--- src/rtl/sq_gen_pkg.sv ---
// Shared types and constants for the sq_gen square-wave generator.
// Optional burst mode is enabled by defining SQ_GEN_BURST_EN.
package sq_gen_pkg;

  localparam int unsigned CNT_W      = 28;
  localparam int unsigned MIN_PERIOD = 2;
  localparam int unsigned MIN_HIGH   = 1;

  typedef enum logic [1:0] {
    IDLE = 2'd0,
    HIGH = 2'd1,
    LOW  = 2'd2
  } state_e;

  typedef struct packed {
    logic [CNT_W-1:0] period;
    logic [CNT_W-1:0] high;
  } cfg_t;

  // Force at least one high and one low cycle per period.
  function automatic cfg_t cfg_clamp(input cfg_t c);
    cfg_t r;
    r.period = (c.period < CNT_W'(MIN_PERIOD)) ? CNT_W'(MIN_PERIOD) : c.period;
    if (c.high < CNT_W'(MIN_HIGH)) begin
      r.high = CNT_W'(MIN_HIGH);
    end else if (c.high >= r.period) begin
      r.high = r.period - CNT_W'(1);
    end else begin
      r.high = c.high;
    end
    return r;
  endfunction

endpackage

--- src/rtl/sq_gen_if.sv ---
// Control/status bundle of sq_gen; burst signals exist only with SQ_GEN_BURST_EN.
interface sq_gen_if;
  import sq_gen_pkg::*;

  logic             en;
  logic             cfg_valid;
  logic             cfg_ready;
  logic [CNT_W-1:0] cfg_period;
  logic [CNT_W-1:0] cfg_high;
  logic             square;
  logic             period_done;
  logic [CNT_W-1:0] period_cnt;
  logic             busy;
`ifdef SQ_GEN_BURST_EN
  logic [CNT_W-1:0] burst_len;
  logic             burst_done;
`endif

  modport slave (
    input  en, cfg_valid, cfg_period, cfg_high,
`ifdef SQ_GEN_BURST_EN
    input  burst_len,
    output burst_done,
`endif
    output cfg_ready, square, period_done, period_cnt, busy
  );

  modport master (
    output en, cfg_valid, cfg_period, cfg_high,
`ifdef SQ_GEN_BURST_EN
    output burst_len,
    input  burst_done,
`endif
    input  cfg_ready, square, period_done, period_cnt, busy
  );

endinterface

--- src/rtl/sq_gen_cfg_reg.sv ---
// Shadow/active configuration registers: clamps on capture, copies shadow to
// active when the parent strobes i_apply at a period boundary.
module sq_gen_cfg_reg
  import sq_gen_pkg::*;
#(
  parameter logic [CNT_W-1:0] DEF_PERIOD = CNT_W'(6),
  parameter logic [CNT_W-1:0] DEF_HIGH   = CNT_W'(3)
) (
  input  logic clk_6M,
  input  logic rst_n,
  input  logic i_cfg_valid,
  input  cfg_t i_cfg,
  input  logic i_apply,
  output logic o_cfg_ready,
  output cfg_t o_active
);

  cfg_t r_shadow;
  cfg_t r_active;
  logic r_pending;
  logic w_capture;

  assign w_capture = i_cfg_valid & ~r_pending;

  // A capture can only happen with pending clear, so it never races an apply.
  always_ff @(posedge clk_6M or negedge rst_n) begin
    if (!rst_n) begin
      r_shadow  <= '{period: DEF_PERIOD, high: DEF_HIGH};
      r_active  <= '{period: DEF_PERIOD, high: DEF_HIGH};
      r_pending <= 1'b0;
    end else if (w_capture) begin
      r_shadow  <= cfg_clamp(i_cfg);
      r_pending <= 1'b1;
    end else if (i_apply && r_pending) begin
      r_active  <= r_shadow;
      r_pending <= 1'b0;
    end
  end

  assign o_cfg_ready = ~r_pending;
  assign o_active    = r_active;

endmodule

--- src/rtl/sq_gen.sv ---
// Programmable glitch-free square-wave generator (HIGH/LOW phase FSM).
// Define SQ_GEN_BURST_EN to add burst_len/burst_done finite-burst mode.
module sq_gen
  import sq_gen_pkg::*;
#(
  parameter logic [CNT_W-1:0] DEF_PERIOD = CNT_W'(6),
  parameter logic [CNT_W-1:0] DEF_HIGH   = CNT_W'(3)
) (
  input  logic    clk_6M,
  input  logic    rst_n,
  sq_gen_if.slave sq
);

  state_e           r_state;
  state_e           w_state_nxt;
  logic [CNT_W-1:0] r_phase;
  logic [CNT_W-1:0] w_phase_nxt;
  logic [CNT_W-1:0] r_cnt;
  logic [CNT_W-1:0] w_cnt_nxt;
  logic [CNT_W-1:0] w_cnt_inc;
  logic [CNT_W-1:0] w_low_len;
  logic             w_high_last;
  logic             w_low_last;
  logic             w_apply;
  logic             w_done_nxt;
  logic             w_start_ok;
  logic             w_burst_last;
  logic             r_square;
  logic             r_period_done;
  logic             r_busy;
  logic             w_cfg_ready;
  cfg_t             w_cfg_in;
  cfg_t             w_act;

  assign w_cfg_in.period = sq.cfg_period;
  assign w_cfg_in.high   = sq.cfg_high;

  sq_gen_cfg_reg #(
    .DEF_PERIOD (DEF_PERIOD),
    .DEF_HIGH   (DEF_HIGH)
  ) u_cfg_reg (
    .clk_6M      (clk_6M),
    .rst_n       (rst_n),
    .i_cfg_valid (sq.cfg_valid),
    .i_cfg       (w_cfg_in),
    .i_apply     (w_apply),
    .o_cfg_ready (w_cfg_ready),
    .o_active    (w_act)
  );

  assign w_low_len   = w_act.period - w_act.high;
  assign w_high_last = (r_phase == w_act.high - CNT_W'(1));
  assign w_low_last  = (r_phase == w_low_len - CNT_W'(1));
  assign w_cnt_inc   = r_cnt + CNT_W'(1);

  always_ff @(posedge clk_6M or negedge rst_n) begin
    if (!rst_n) begin
      r_state       <= IDLE;
      r_phase       <= '0;
      r_cnt         <= '0;
      r_square      <= 1'b0;
      r_period_done <= 1'b0;
      r_busy        <= 1'b0;
    end else begin
      r_state       <= w_state_nxt;
      r_phase       <= w_phase_nxt;
      r_cnt         <= w_cnt_nxt;
      r_square      <= (w_state_nxt == HIGH);
      r_period_done <= w_done_nxt;
      r_busy        <= (w_state_nxt != IDLE);
    end
  end

  // Phase counter restarts on every state change; outputs are decoded from
  // the next state so they line up with it after the edge.
  always_comb begin
    w_state_nxt = r_state;
    w_phase_nxt = r_phase;
    w_cnt_nxt   = r_cnt;
    w_apply     = 1'b0;
    unique case (r_state)
      IDLE: begin
        w_apply = 1'b1;
        if (sq.en && w_start_ok) begin
          w_state_nxt = HIGH;
          w_phase_nxt = '0;
          w_cnt_nxt   = '0;
        end
      end
      HIGH: begin
        if (w_high_last) begin
          w_state_nxt = LOW;
          w_phase_nxt = '0;
        end else begin
          w_phase_nxt = r_phase + CNT_W'(1);
        end
      end
      LOW: begin
        if (w_low_last) begin
          w_apply     = 1'b1;
          w_cnt_nxt   = w_cnt_inc;
          w_phase_nxt = '0;
          w_state_nxt = (sq.en && !w_burst_last) ? HIGH : IDLE;
        end else begin
          w_phase_nxt = r_phase + CNT_W'(1);
        end
      end
      default: begin
        w_state_nxt = IDLE;
        w_phase_nxt = '0;
      end
    endcase
    w_done_nxt = (w_state_nxt == LOW) && (w_phase_nxt == w_low_len - CNT_W'(1));
  end

`ifdef SQ_GEN_BURST_EN
  logic [CNT_W-1:0] r_burst_len;
  logic             r_hold;
  logic             r_burst_done;

  assign w_start_ok   = ~r_hold;
  assign w_burst_last = (r_burst_len != '0) && (w_cnt_inc == r_burst_len);

  // r_hold blocks a restart after a finished burst until en has been low.
  always_ff @(posedge clk_6M or negedge rst_n) begin
    if (!rst_n) begin
      r_burst_len  <= '0;
      r_hold       <= 1'b0;
      r_burst_done <= 1'b0;
    end else begin
      if (r_state == IDLE && w_state_nxt == HIGH) begin
        r_burst_len <= sq.burst_len;
      end
      if (r_state == LOW && w_low_last && w_burst_last) begin
        r_hold <= 1'b1;
      end else if (!sq.en) begin
        r_hold <= 1'b0;
      end
      r_burst_done <= w_done_nxt && (r_burst_len != '0) &&
                      (w_cnt_nxt + CNT_W'(1) == r_burst_len);
    end
  end

  assign sq.burst_done = r_burst_done;
`else
  assign w_start_ok   = 1'b1;
  assign w_burst_last = 1'b0;
`endif

  assign sq.cfg_ready   = w_cfg_ready;
  assign sq.square      = r_square;
  assign sq.period_done = r_period_done;
  assign sq.period_cnt  = r_cnt;
  assign sq.busy        = r_busy;

endmodule

--- src/flat_wrapper.sv ---
// flat-port wrapper written by rule: the top's interface ports become plain ports
module sq_gen_flat import sq_gen_pkg::*;
#(
  parameter logic [CNT_W-1:0] DEF_PERIOD = CNT_W'(6),
  parameter logic [CNT_W-1:0] DEF_HIGH   = CNT_W'(3)
)
  (clk_6M, rst_n, sq_en, sq_cfg_valid, sq_cfg_period, sq_cfg_high, sq_cfg_ready, sq_square, sq_period_done, sq_period_cnt, sq_busy);
  sq_gen_if sq_i ();
  input  logic clk_6M;
  input  logic rst_n;
  input wire logic [$bits(sq_i.en)-1:0] sq_en;
  input wire logic [$bits(sq_i.cfg_valid)-1:0] sq_cfg_valid;
  input wire logic [$bits(sq_i.cfg_period)-1:0] sq_cfg_period;
  input wire logic [$bits(sq_i.cfg_high)-1:0] sq_cfg_high;
  output wire logic [$bits(sq_i.cfg_ready)-1:0] sq_cfg_ready;
  output wire logic [$bits(sq_i.square)-1:0] sq_square;
  output wire logic [$bits(sq_i.period_done)-1:0] sq_period_done;
  output wire logic [$bits(sq_i.period_cnt)-1:0] sq_period_cnt;
  output wire logic [$bits(sq_i.busy)-1:0] sq_busy;
  assign sq_i.en = sq_en;
  assign sq_i.cfg_valid = sq_cfg_valid;
  assign sq_i.cfg_period = sq_cfg_period;
  assign sq_i.cfg_high = sq_cfg_high;
  assign sq_cfg_ready = sq_i.cfg_ready;
  assign sq_square = sq_i.square;
  assign sq_period_done = sq_i.period_done;
  assign sq_period_cnt = sq_i.period_cnt;
  assign sq_busy = sq_i.busy;
  sq_gen #(.DEF_PERIOD(DEF_PERIOD), .DEF_HIGH(DEF_HIGH)) u_core (.clk_6M(clk_6M), .rst_n(rst_n), .sq(sq_i));
endmodule
--- config.mk ---
export PLATFORM = asap7
export DESIGN_NAME = sq_gen_flat
export DESIGN_NICKNAME = d
export VERILOG_FILES = /design/src/rtl/sq_gen_pkg.sv /design/src/rtl/sq_gen_if.sv /design/src/rtl/sq_gen_cfg_reg.sv /design/src/rtl/sq_gen.sv /design/src/flat_wrapper.sv
export SDC_FILE = /design/constraint.sdc
export NUM_CORES = 1
export LEC_CHECK = 0
export ABC_AREA = 1
export ABC_CLOCK_PERIOD_IN_PS = 1295
export BUFFER_PORTS_ARGS = -buffer_cell BUFx2_ASAP7_75t_R
export CAP_MARGIN = 20
export CORE_ASPECT_RATIO = 0.7
export CORE_MARGIN = 1.2
export CORE_UTILIZATION = 50
export CORNER = WC
export DETAILED_ROUTE_END_ITERATION = 8
export PLACE_DENSITY = 0.8
export SLEW_MARGIN = 20
export SYNTH_ARGS = -nofsm -noshare
export SYNTH_HDL_FRONTEND = slang
export SYNTH_SLANG_ARGS = --single-unit
--- constraint.sdc ---
# times in ps, capacitances in fF
create_clock -name clk_6M -period 1295 [get_ports clk_6M]
set_clock_uncertainty 10 [all_clocks]
set_input_delay 64.75 -clock clk_6M [delete_from_list [all_inputs] [get_ports clk_6M]]
set_output_delay 64.75 -clock clk_6M [all_outputs]
set_load 0.5 [all_outputs]
==> qor.yml, run 1 <==
floorplanning:
  die_h_um: 21.2
  io_pins: 92
  die_x_um: 29.2
  fp-row-count: 68
  initial_core_util_pct: 51.2
  die_area_sq_um: 617
  coreArea_sq_um: 491
worst_setup_path:
  worstSetupPathType: "flop to flop"
  critPathArrivalTime_ps: 1159
  cp-start-kind: "flop"
  cp-end-kind: "flop"
  crit_fanout: 17
  cp.required_ps: 1369
cells_and_area:
  n_antenna_cell: 0
  syn_to_final_growth_pct: 11.7
  drive_gt1_share_pct: 20.8
  nets: 2505
  fillers: 2520
  postLayoutCellArea_sq_um: 280
  fin_util_pct: 57.1
pwr:
  pwr-share-comb_pct: 70.6
  p_clk_share_pct: 10.7
  pwr-share-seq_pct: 18.7
  p_int_w: 0.000611
  fin_total_pwr_w: 0.00129
  peakVddDrop_mv: 2.55
  power.density_nw_per_um2: 4590
  leakage_nw: 2710
  switching_share_pct: 52.4
  power_switching_w: 0.000674
routing:
  m2_length_um: 2270
  wl_per_cell_um: 2.14
  viasPerCell: 7.19
  drt_iter0_markers: 362
  first_pass_iters: 4
  m3_length_um: 2540
  drcViolationCount: 0
  num_vias: 18900
  drt.antenna.violating_nets: 0
  drt-total-wl_um: 5620
  m4_length_um: 734
clocking:
  cts.sink_count: 173
  clk_latency_ps: 128
  cts_tree: "built"
  clk_pin_slew_ps: 22
  htree_levels: 4
  numCtsBuffers: 17
  cts_buffer_depth: 2
  cts_root_buf: "BUFx8"
logic_synthesis:
  synthArstFlopShare_pct: 100
  yosys-top-cells-area: "DFFASRHQNx1 26%, NOR2x1 11%, OAI21x1 9.8%"
  ys_top_cells_by_count: "363 x INVx1, 314 x NOR2x1, 224 x NAND2x1"
  synth_top_area_share_pct: 26.1
  synth_area_sq_um: 251
  yosysWarnings: 1
  synth_cells: 2125
  yosysSeqAreaShare_pct: 26.1
  postSynthAreaPerCell_sq_um: 0.118
  synth_seq_cells: 173
  synthFlopType: "DFFASRHQNx1"
  synth.most_common_cell: "INVx1"
  yosysUniqueCellTypes: 42
  yosysTopAreaCell: "DFFASRHQNx1"
timing:
  final.setup.tns_ps: 0
  fmax_mhz: 921
  worst_pin_slew_ps: 261
  maxSlewViolCount: 0
  setup_viol: 0
  relSlewSlack_pct: 18.5
  period_share_pct: 83.8
  holdWs_ps: 8.56
  finalCriticalPeriod_ps: 1085
  rsz0062_at_grt: "false"
  hold_viol: 0
min_path:
  hold_class: "primary input to flop"
placed_design:
  io_buffers: 91
  hpwlAfterDp_um: 4590
  place.gp.congestion: 0.610
  place_area_sq_um: 266
global_route:
  grt_overflow_total: 0
  grt_pass1_wl_um: 8840
  grt_max_degree: 75
  grt_pass1_vias: 16943
  track_usage_pct: 11.0
flow_run:
  maxCapViolCount: 0
status:
  status: "complete, no violations"
[power groups by stage]
stage,clock (W),combinational [W],sequential (W)
global route,0.000143,0.000950,0.000245
CTS,0.000138,0.000904,0.000240
detailed placement,0,0.000897,0.000242
global placement,0,0.000881,0.000241
floorplan,0,0.000828,0.000214
finish,0.000138,0.000909,0.000241
[final cells by class]
type / count / area [sq um] / share of cell area [%]
clock buffer: 19 / 5.45 / 1.94
clock inverter: 13 / 2.33 / 0.832
inverter: 377 / 16.7 / 5.97
multi-input combinational: 1503 / 163 / 58.0
sequential: 173 / 65.6 / 23.4
tap: 171 / 4.99 / 1.78
tie: 173 / 7.57 / 2.70
timing repair buffer: 199 / 15.2 / 5.43
[path summary, 6_finish.rpt]
kind,start,end,slack [ps],cells past startpoint
hold reg to reg,u_core.u_cfg_reg.r_shadow[21]$_DFFE_PN0P_,u_core.u_cfg_reg.o_active[21]$_DFFE_PN0P_,69,1
max in group asynchronous,rst_n,u_core.u_cfg_reg.r_shadow[42]$_DFFE_PN0P_,1107,7
min in group asynchronous,rst_n,u_core.u_cfg_reg.o_active[33]$_DFFE_PN0P_,29,5
hold / removal,sq_cfg_high[20],u_core.u_cfg_reg.r_shadow[20]$_DFFE_PN0P_,9,4
setup / recovery,u_core.u_cfg_reg.o_active[0]$_DFFE_PN1P_,u_core.sq.period_cnt[21]$_DFFE_PN0P_,210,24
setup reg to reg,u_core.u_cfg_reg.o_active[0]$_DFFE_PN1P_,u_core.sq.period_cnt[21]$_DFFE_PN0P_,210,24
[layer usage]
| metal | up-vias | share of wire (%) | GRT usage, % |
|---|---|---|---|
| M7 | - | 0 | 0 |
| M1 | 7190 | - | - |
| M2 | 10357 | 40 | 28.8 |
| M6 | 0 | 0.018 | 0 |
| M3 | 1274 | 45 | 20.2 |
| M5 | 4 | 1.2 | 1.39 |
| M4 | 75 | 13 | 3.46 |
[cells in the final DEF (no fill, tap or decap), drive strengths merged, types with 21 or more instances in the layout]
| cell type | instances |
|---|---|
| NAND3 | 58 |
| XOR2 | 111 |
| AND3 | 82 |
| BUF | 218 |
| TIEHI | 173 |
| NOR2 | 326 |
| XNOR2 | 29 |
| AND2 | 55 |
| NOR3 | 21 |
| AOI21 | 146 |
| NAND2 | 244 |
| INV | 386 |
| OAI21 | 212 |
| AO21 | 116 |
| DFFASRHQN | 173 |
| OA21 | 23 |
[worst max-delay path: stages (launching register included)]
cell	delay [ps]
DFFASRHQNx1	130
NAND2x1	46
FAx1	53
INVx1	33
AOI21x1	25
OAI21x1	52
OAI21x1	56
AOI21x1	47
INVx1	32
NAND2x2	32
INVx2	20
OAI21x1	36
AOI21x1	27
NOR2x1	24
NAND2x1	17
NOR2x1	27
NAND2x1	19
OAI21x1	31
NAND2x2	34
NOR2x2	49
BUFx2	86
AND3x1	65
NAND2x1	21
AO21x1	40
AOI21x1	19
[registers in the layout (all words and copies together), names as in the netlist]
| register | flops |
|---|---|
| u_core.u_cfg_reg.r_pending | 1 |
| u_core.sq.busy | 1 |
| u_core.u_cfg_reg.r_shadow | 56 |
| u_core.u_cfg_reg.o_active | 56 |
| u_core.r_state | 2 |
| u_core.sq.period_done | 1 |
| u_core.sq.period_cnt | 28 |
| u_core.r_phase | 28 |
[metrics by stage]
stage	std cells	setup WS, ps
after floorplan	2297	354
after global placement	2500	240
after detailed placement	2504	223
after CTS	2615	223
after global routing	2628	157
final	2628	210
[logic make-up (layout without fill, tap and decap cells)]
family / after synthesis / in the layout / share of synthesized area [%]
AOI/OAI and AO/OA: 514 / 514 / 22.5
xor gates and xnor gates: 140 / 140 / 8.95
adders and majority gates: 4 / 4 / 0.238
buffers and inverters: 448 / 608 / 9.15
DFF: 173 / 173 / 26.1
other: 1 / 173 / 0.0174
and+or+nand+nor: 845 / 845 / 33.0
[what timing repair did]
| action | in CTS | in global routing |
|---|---|---|
| setup buffers | 0 | 0 |
| hold buffers | 79 | 13 |
| hold endpoints to repair | 133 | 13 |
No activity file was read; power rests on OpenSTA's default activity.
==> inputs of run 2 (changes only) <==
--- a/config.mk
+++ b/config.mk
@@ -5,8 +5,8 @@
 export SDC_FILE = /design/constraint.sdc
 export NUM_CORES = 1
 export LEC_CHECK = 0
-export ABC_AREA = 1
-export ABC_CLOCK_PERIOD_IN_PS = 1295
+export ABC_AREA = 0
+export ABC_CLOCK_PERIOD_IN_PS = 965
 export BUFFER_PORTS_ARGS = -buffer_cell BUFx2_ASAP7_75t_R
 export CAP_MARGIN = 20
 export CORE_ASPECT_RATIO = 0.7
@@ -14,7 +14,7 @@
 export CORE_UTILIZATION = 50
 export CORNER = WC
 export DETAILED_ROUTE_END_ITERATION = 8
-export PLACE_DENSITY = 0.8
+export PLACE_DENSITY = 0.83
 export SLEW_MARGIN = 20
 export SYNTH_ARGS = -nofsm -noshare
 export SYNTH_HDL_FRONTEND = slang
==> constraint.sdc (replaced) <==
# times in ps, capacitances in fF
create_clock -name clk_6M -period 965 [get_ports clk_6M]
set_clock_uncertainty 10 [all_clocks]
set_input_delay 48.25 -clock clk_6M [delete_from_list [all_inputs] [get_ports clk_6M]]
set_output_delay 48.25 -clock clk_6M [all_outputs]
set_load 0.5 [all_outputs]
==> run 2 against run 1 <==
Against the previous run: the flow now finishes with violations (negative setup slack); fmax increased by 4.7%; die area decreased by 8.9%; combinational power decreased by 94%; cell count decreased by 1.1%; first-iteration DRC count increased by 61%; clock power increased by 40%; largest cell class unchanged.
==> qor.yml, run 2 <==
logic_synthesis:
  yosysWarnings: 1  # unchanged
  synthFlopType: "DFFASRHQNx1"
  synth_seq_cells: 173  # unchanged
  yosys-top-cells-area: "DFFASRHQNx1 29%, XNOR2x2 8.4%, NAND2x1 5.3%"
  yosysSeqAreaShare_pct: 28.9  # +2.8 points
  synth.most_common_cell: "INVx1"
  postSynthAreaPerCell_sq_um: 0.128  # +8.3%
  synth_cells: 1770  # -17%
  ys_top_cells_by_count: "183 x INVx1, 173 x DFFASRHQNx1, 137 x NAND2x1"
  synthArstFlopShare_pct: 100  # unchanged
  yosysTopAreaCell: "DFFASRHQNx1"
  yosysUniqueCellTypes: 53  # +26%
  synth_top_area_share_pct: 28.9  # +2.8 points
  synth_area_sq_um: 227  # -9.8%
clocking:
  numCtsBuffers: 17  # unchanged
  htree_levels: 4  # unchanged
  cts.sink_count: 173  # unchanged
  clk_pin_slew_ps: 21  # about the same
  clk_latency_ps: 123  # -5 ps
  cts_buffer_depth: 2  # unchanged
  cts_tree: "built"
  cts_root_buf: "BUFx8"
timing:
  hold_viol: 0  # unchanged
  worst_pin_slew_ps: 231  # -30.2 ps
  rsz0062_at_grt: "true"
  relSlewSlack_pct: 27.9  # +9.4 points
  holdWs_ps: 3.96  # -4.60 ps
  maxSlewViolCount: 0  # unchanged
  period_share_pct: 107  # +24 points
  setup_ws_ps: -71.4  # -281 ps
  final.setup.tns_ps: -1873  # -1873 ps
  setup_viol: 56  # +56
  finalCriticalPeriod_ps: 1036  # -49.0 ps
  fmax_mhz: 965  # +4.7%
routing:
  m2_length_um: 2100  # -7.5%
  m3_length_um: 2960  # +16%
  drt_iter0_markers: 582  # +61%
  viasPerCell: 7.85  # +9.2%
  num_vias: 20415  # +8.0%
  drt-total-wl_um: 6390  # +14%
  first_pass_iters: 6  # +2
  wl_per_cell_um: 2.46  # +15%
  m4_length_um: 1170  # +59%
  drcViolationCount: 0  # unchanged
  drt.antenna.violating_nets: 0  # unchanged
cells_and_area:
  instances_no_fill: 2600  # -1.1%
  seqCellArea_sq_um: 65.6  # unchanged
  multi_input_area_sq_um: 145  # -11%
  drive_gt1_share_pct: 46.5  # +26 points
  final_common_cell: "BUFx2"
  fillers: 1964  # -22%
  final_cell_mix: "474 x BUFx2, 182 x INVx1, 173 x DFFASRHQNx1, 173 x TIEHIx1, 135 x NAND2x1"
  n_antenna_cell: 0  # unchanged
  syn_to_final_growth_pct: 26.1
  nets: 2485  # -0.80%
  fin_util_pct: 64.1  # +7.0 points
floorplanning:
  die_x_um: 27.8  # -4.6%
  initial_core_util_pct: 50.9  # -0.31 points
  io_pins: 92  # unchanged
  coreArea_sq_um: 445  # -9.2%
  fp-row-count: 65  # -4.4%
  die_h_um: 20.2  # -4.5%
  die_area_sq_um: 563  # -8.9%
worst_setup_path:
  critical_path_depth: 18  # -25%
  critPathArrivalTime_ps: 1111  # -48 ps
  cp-start-kind: "flop"
  cp_slowest_stage_delay_ps: 104  # -26 ps
  crit_fanout: 10  # -7
  cp_num_buf_inv: 2  # -2
  path_cells: "INVx2 -> OR2x2 -> FAx1 -> MAJx2 -> OA211x2 -> OR2x2 -> AO221x1 -> XNOR2x1 -> OR3x1 -> OR5x1 -> OR5x1 -> OA21x2 -> BUFx6f -> AOI21x1 -> OA222x2 -> AND4x1 -> AND4x1 -> AND4x2"
  cp-end-kind: "flop"
  rrSetupSlack_ps: -71  # -281 ps
  crit_slowest_cell: "OR5x1"
  reg2reg_depth: 18  # -25%
  cp.required_ps: 1039  # -329 ps
  worstSetupPathType: "flop to flop"
  crit_family: "simple AND/OR/NAND/NOR gates"
pwr:
  power.density_nw_per_um2: 1310  # -71%
  leakage_nw: 4200  # +55%
  peakVddDrop_mv: 1.41  # -45%
flow_run:
  maxCapViolCount: 0  # unchanged
global_route:
  grt_overflow_total: 0  # unchanged
  grt_max_degree: 87  # +16%
  grt_pass1_wl_um: 9460  # +7.1%
  track_usage_pct: 13.2  # +2.2 points
  grt_pass1_vias: 18041  # +6.5%
status:
  status: "finished, violations left"
  failed_checks: "negative setup slack"
placed_design:
  place.gp.congestion: 0.667  # +9.4%
  hpwlAfterDp_um: 4900  # +6.8%
  preCtsSetupSlack_ps: -77.3  # -300 ps
  io_buffers: 91  # unchanged
  dp_cells: 2439  # -2.6%
min_path:
  hold_depth: 4  # unchanged
  hold_class: "primary input to flop"
run 2: cell types whose count changed after synthesis, sizes merged, moves of 97 or more:
| cell | before | now |
|---|---|---|
| INV | 377 | 185 |
| OAI21 | 212 | 44 |
| NAND2 | 244 | 137 |
| AOI21 | 146 | 32 |
| NOR2 | 326 | 67 |
| XNOR2 | 29 | 126 |
run 2: power by group:
part	leakage, nW	internal [W]	switching (W)
Combinational	3680	0.0000241	0.0000263
Clock	154	0.000108	0.0000844
Sequential	365	0.000122	0.00000592
run 2: kinds of logic (layout without fill, tap and decap cells):
family	count (synthesis)	in the layout	synth area share [%]
xor+xnor	169	169	12.0
fa+ha+maj	22	22	1.31
buf+inv	283	778	7.17
compound gates	452	452	22.7
other cells	1	173	0.0193
simple gates	670	670	27.9
flops	173	173	28.9
run 2: through the flow:
stage	cell area (sq um)	total power [W]
2_1_floorplan	234	0.000162
3_3_place_gp	264	0.000176
3_5_place_dp	264	0.000177
4_1_cts	282	0.000373
5_1_grt	286	0.000384
6_report	286	0.000375
run 2: cell type report:
| class | instances | share of cell area (%) |
|---|---|---|
| clock buffers | 19 | 1.99 |
| repair buffers | 561 | 15.9 |
| tie cells | 173 | 2.65 |
| well taps | 163 | 1.66 |
| clock inverters | 13 | 1.12 |
| flip-flops and latches | 173 | 23.0 |
| multi-input cells | 1313 | 50.9 |
| inverters | 185 | 2.85 |
run 2: tightest hold or removal path: stages:
cell and delay [ps]:
BUFx2 23, BUFx2 32, INVx1 27, OAI21x1 21
run 2: repair_timing:
item                                    CTS  global route
pin swaps                                33            19
endpoints found under the hold margin   114            15
cloned                                    0             5
setup buffers                            19            12
hold buffers                             90             1
endpoints found under the setup margin   28            75
run 2: final timing paths:
path	endpoint	from
min in group asynchronous	u_core.u_cfg_reg.o_active[2]$_DFFE_PN0P_	rst_n
worst min-delay path	u_core.r_state[0]$_DFF_PN0_	sq_en
worst max register to register	u_core.sq.period_done$_DFF_PN0_	u_core.u_cfg_reg.o_active[0]$_DFFE_PN1P_
max in group asynchronous	u_core.u_cfg_reg.r_shadow[0]$_DFFE_PN1P_	rst_n
worst max-delay path	u_core.sq.period_done$_DFF_PN0_	u_core.u_cfg_reg.o_active[0]$_DFFE_PN1P_
worst min register to register	u_core.u_cfg_reg.o_active[27]$_DFFE_PN0P_	u_core.u_cfg_reg.r_shadow[27]$_DFFE_PN0P_
run 2: routing by layer:
layer  vias to the layer above  share of wire [%]  GRT usage, %
M3                        2032                 46          24.9
M1                        7313                  -             -
M5                           9                2.4          2.52
M7                           -                  0             0
M6                           0               0.17             0
M2                       10863                 33          31.8
M4                         198                 18          5.49
==> inputs of run 3 (changes only) <==
--- a/config.mk
+++ b/config.mk
@@ -19,3 +19,4 @@
 export SYNTH_ARGS = -nofsm -noshare
 export SYNTH_HDL_FRONTEND = slang
 export SYNTH_SLANG_ARGS = --single-unit
+export TNS_END_PERCENT = 10
==> run 3 against run 2 <==
Against the previous run: the flow still finishes with violations (negative setup slack); core utilization down 0.73 points; wire length down 2.6%; combinational power about the same; hold slack better by 5.6 ps; sequential cell count unchanged; critical path depth up 1.
==> qor.yml, run 3 (synthesized netlist as in run 2, its figures left out) <==
flow_run:
  maxCapViolCount: 0  # unchanged
timing:
  hold_viol: 0  # unchanged
  finalCriticalPeriod_ps: 1044  # +8.02 ps
  fmax_mhz: 958  # -0.77%
  setup_viol: 80  # +43%
  relSlewSlack_pct: 28.7  # +0.82 points
  rsz0062_at_grt: "true"
  holdWs_ps: 9.52  # +5.56 ps
  period_share_pct: 108  # +0.83 points
  setup_ws_ps: -79.4  # -8.02 ps
  maxSlewViolCount: 0  # unchanged
  worst_pin_slew_ps: 228  # -2.62 ps
global_route:
  grt_pass1_vias: 17827  # -1.2%
  track_usage_pct: 13.1  # -0.13 points
  grt_pass1_wl_um: 9390  # -0.78%
  grt_overflow_total: 0  # unchanged
  grt_max_degree: 82  # -5.7%
worst_setup_path:
  reg2reg_from: "u_core.u_cfg_reg.o_active[0]$_DFFE_PN1P_"
  cp-end-kind: "flop"
  rrSetupSlack_ps: -79  # -8 ps
  path_cells: "INVx2 -> OR2x2 -> FAx1 -> MAJx2 -> OA21x2 -> BUFx3 -> AO21x2 -> AO21x2 -> XNOR2x2 -> XNOR2x2 -> OR5x1 -> OR4x1 -> OA21x2 -> BUFx6f -> AO32x1 -> XOR2x2 -> AND5x1 -> AND4x1 -> AND4x2"
  reg2reg_depth: 19  # +1
  crit_family: "simple AND/OR/NAND/NOR gates"
  crit_fanout: 4  # -6
  critical_path_depth: 19  # +1
  cp-start-kind: "flop"
  cp.required_ps: 1038  # -2 ps
  worstSetupPathType: "flop to flop"
  cp_slowest_stage_delay_ps: 103  # about the same
  regToRegEndpoint: "u_core.sq.period_done$_DFF_PN0_"
  crit_slowest_cell: "DFFASRHQNx1"
  critPathArrivalTime_ps: 1117  # +6 ps
  cp_num_buf_inv: 3  # +1
cells_and_area:
  postLayoutCellArea_sq_um: 282  # -1.1%
  final_common_cell: "BUFx2"
  final_cell_mix: "460 x BUFx2, 182 x INVx1, 173 x DFFASRHQNx1, 173 x TIEHIx1, 136 x NAND2x1"
  n_antenna_cell: 0  # unchanged
  fin_util_pct: 63.4  # -0.73 points
  fillers: 1975  # +0.56%
  syn_to_final_growth_pct: 24.6
  nets: 2465  # -0.80%
  drive_gt1_share_pct: 46.0  # -0.44 points
status:
  failed_checks: "negative setup slack"
  status: "finished, violations left"
floorplanning:
  fp-row-count: 65  # unchanged
  coreArea_sq_um: 445  # unchanged
  io_pins: 92  # unchanged
  die_x_um: 27.8  # unchanged
  die_h_um: 20.2  # unchanged
  initial_core_util_pct: 50.9  # unchanged
  die_area_sq_um: 563  # unchanged
min_path:
  hold_class: "primary input to flop"
  hold_depth: 4  # unchanged
  min_from: "sq_cfg_period[21]"
  hold_end: "u_core.u_cfg_reg.r_shadow[49]$_DFFE_PN0P_"
placed_design:
  place_area_sq_um: 263  # -0.35%
  io_buffers: 91  # unchanged
  place.gp.congestion: 0.667  # about the same
  hpwlAfterDp_um: 4870  # -0.70%
routing:
  wl_per_cell_um: 2.41  # -1.9%
  drt.antenna.violating_nets: 0  # unchanged
  viasPerCell: 7.88  # +0.31%
  drt_iter0_markers: 581  # -0.17%
  first_pass_iters: 4  # -2
  m3_length_um: 2810  # -4.9%
  m4_length_um: 1120  # -4.0%
  drcViolationCount: 0  # unchanged
  m2_length_um: 2090  # -0.38%
  num_vias: 20320  # -0.47%
  drt-total-wl_um: 6220  # -2.6%
clocking:
  numCtsBuffers: 17  # unchanged
  cts_root_buf: "BUFx8"
  htree_levels: 4  # unchanged
  cts_tree: "built"
  cts.sink_count: 173  # unchanged
  cts_buffer_depth: 2  # unchanged
  clk_pin_slew_ps: 21  # about the same
  clk_latency_ps: 122  # about the same
pwr:
  power.density_nw_per_um2: 1290  # -1.6%
  fin_total_pwr_w: 0.000364  # -2.8%
  peakVddDrop_mv: 1.34  # -5.0%
  leakage_nw: 4120  # -1.9%
==> run 3: changes by cell type in the layout (fill, tap and decap cells not counted), sizes merged <==
cell	previous run	this run
INV	190	192
CKINVDC	8	6
BUF	580	560
==> run 3: metrics by stage <==
stage	setup TNS, ps	setup slack, ps	std cells
2_1_floorplan	-734	-66.2	1942
6_report	-3696	-79.4	2580
4_1_cts	-2736	-70.8	2567
3_5_place_dp	-636	-66.9	2426
3_3_place_gp	-457	-55.5	2426
5_1_grt	-4985	-98.0	2580
==> run 3: tightest hold or removal path: stages <==
cell and delay [ps]:
BUFx2 23, BUFx2 32, BUFx2 30, AO21x1 30
==> run 3: routing by layer <==
metal  vias up  part of all wire (%)  global-route usage [%]
M1        7273                     -                       -
M2       10764                    34                    32.0
M3        2051                    45                    24.2
M4         222                    18                    5.08
M5           8                   3.1                    2.82
M6           2                 0.064                       0
M7           -                     0                       0
==> run 3: area by class of cell <==
class                      instances  area, sq um  share of cell area [%]
clock inverter                    13         2.65                   0.940
multi-input combinational       1313          145                    51.4
sequential                       173         65.6                    23.2
inverter                         185         8.14                    2.88
tie                              173         7.57                    2.68
tap                              163         4.75                    1.68
clock buffer                      19         5.45                    1.93
timing repair buffer             541         43.1                    15.3
==> run 3: repair_timing <==
| action | CTS | global route |
|---|---|---|
| hold endpoints to repair | 121 | 4 |
| setup endpoints to repair | 26 | 89 |
| cloned | 0 | 0 |
| setup buffers | 15 | 8 |
| pin swaps | 27 | 41 |
| hold buffers | 94 | 1 |
==> run 3: report_power, final <==
part | internal [W] | total, W | switching [W]
registers | 0.000122 | 0.000128 | 0.00000577
logic | 0.0000243 | 0.0000542 | 0.0000263
clock network | 0.000102 | 0.000182 | 0.0000799
total | 0.000248 | 0.000364 | 0.000112
==> run 3: worst max path at each step <==
stage / endpoint / startpoint
finish: u_core.sq.period_done$_DFF_PN0_ / u_core.u_cfg_reg.o_active[0]$_DFFE_PN1P_
CTS: u_core.sq.period_done$_DFF_PN0_ / u_core.u_cfg_reg.o_active[0]$_DFFE_PN1P_
global placement: u_core.sq.period_done$_DFF_PN0_ / u_core.u_cfg_reg.o_active[0]$_DFFE_PN1P_
floorplan: u_core.sq.period_cnt[8]$_DFFE_PN0P_ / u_core.u_cfg_reg.o_active[0]$_DFFE_PN1P_
global route: u_core.sq.period_cnt[14]$_DFFE_PN0P_ / u_core.u_cfg_reg.o_active[0]$_DFFE_PN1P_
detailed placement: u_core.sq.period_done$_DFF_PN0_ / u_core.u_cfg_reg.o_active[0]$_DFFE_PN1P_
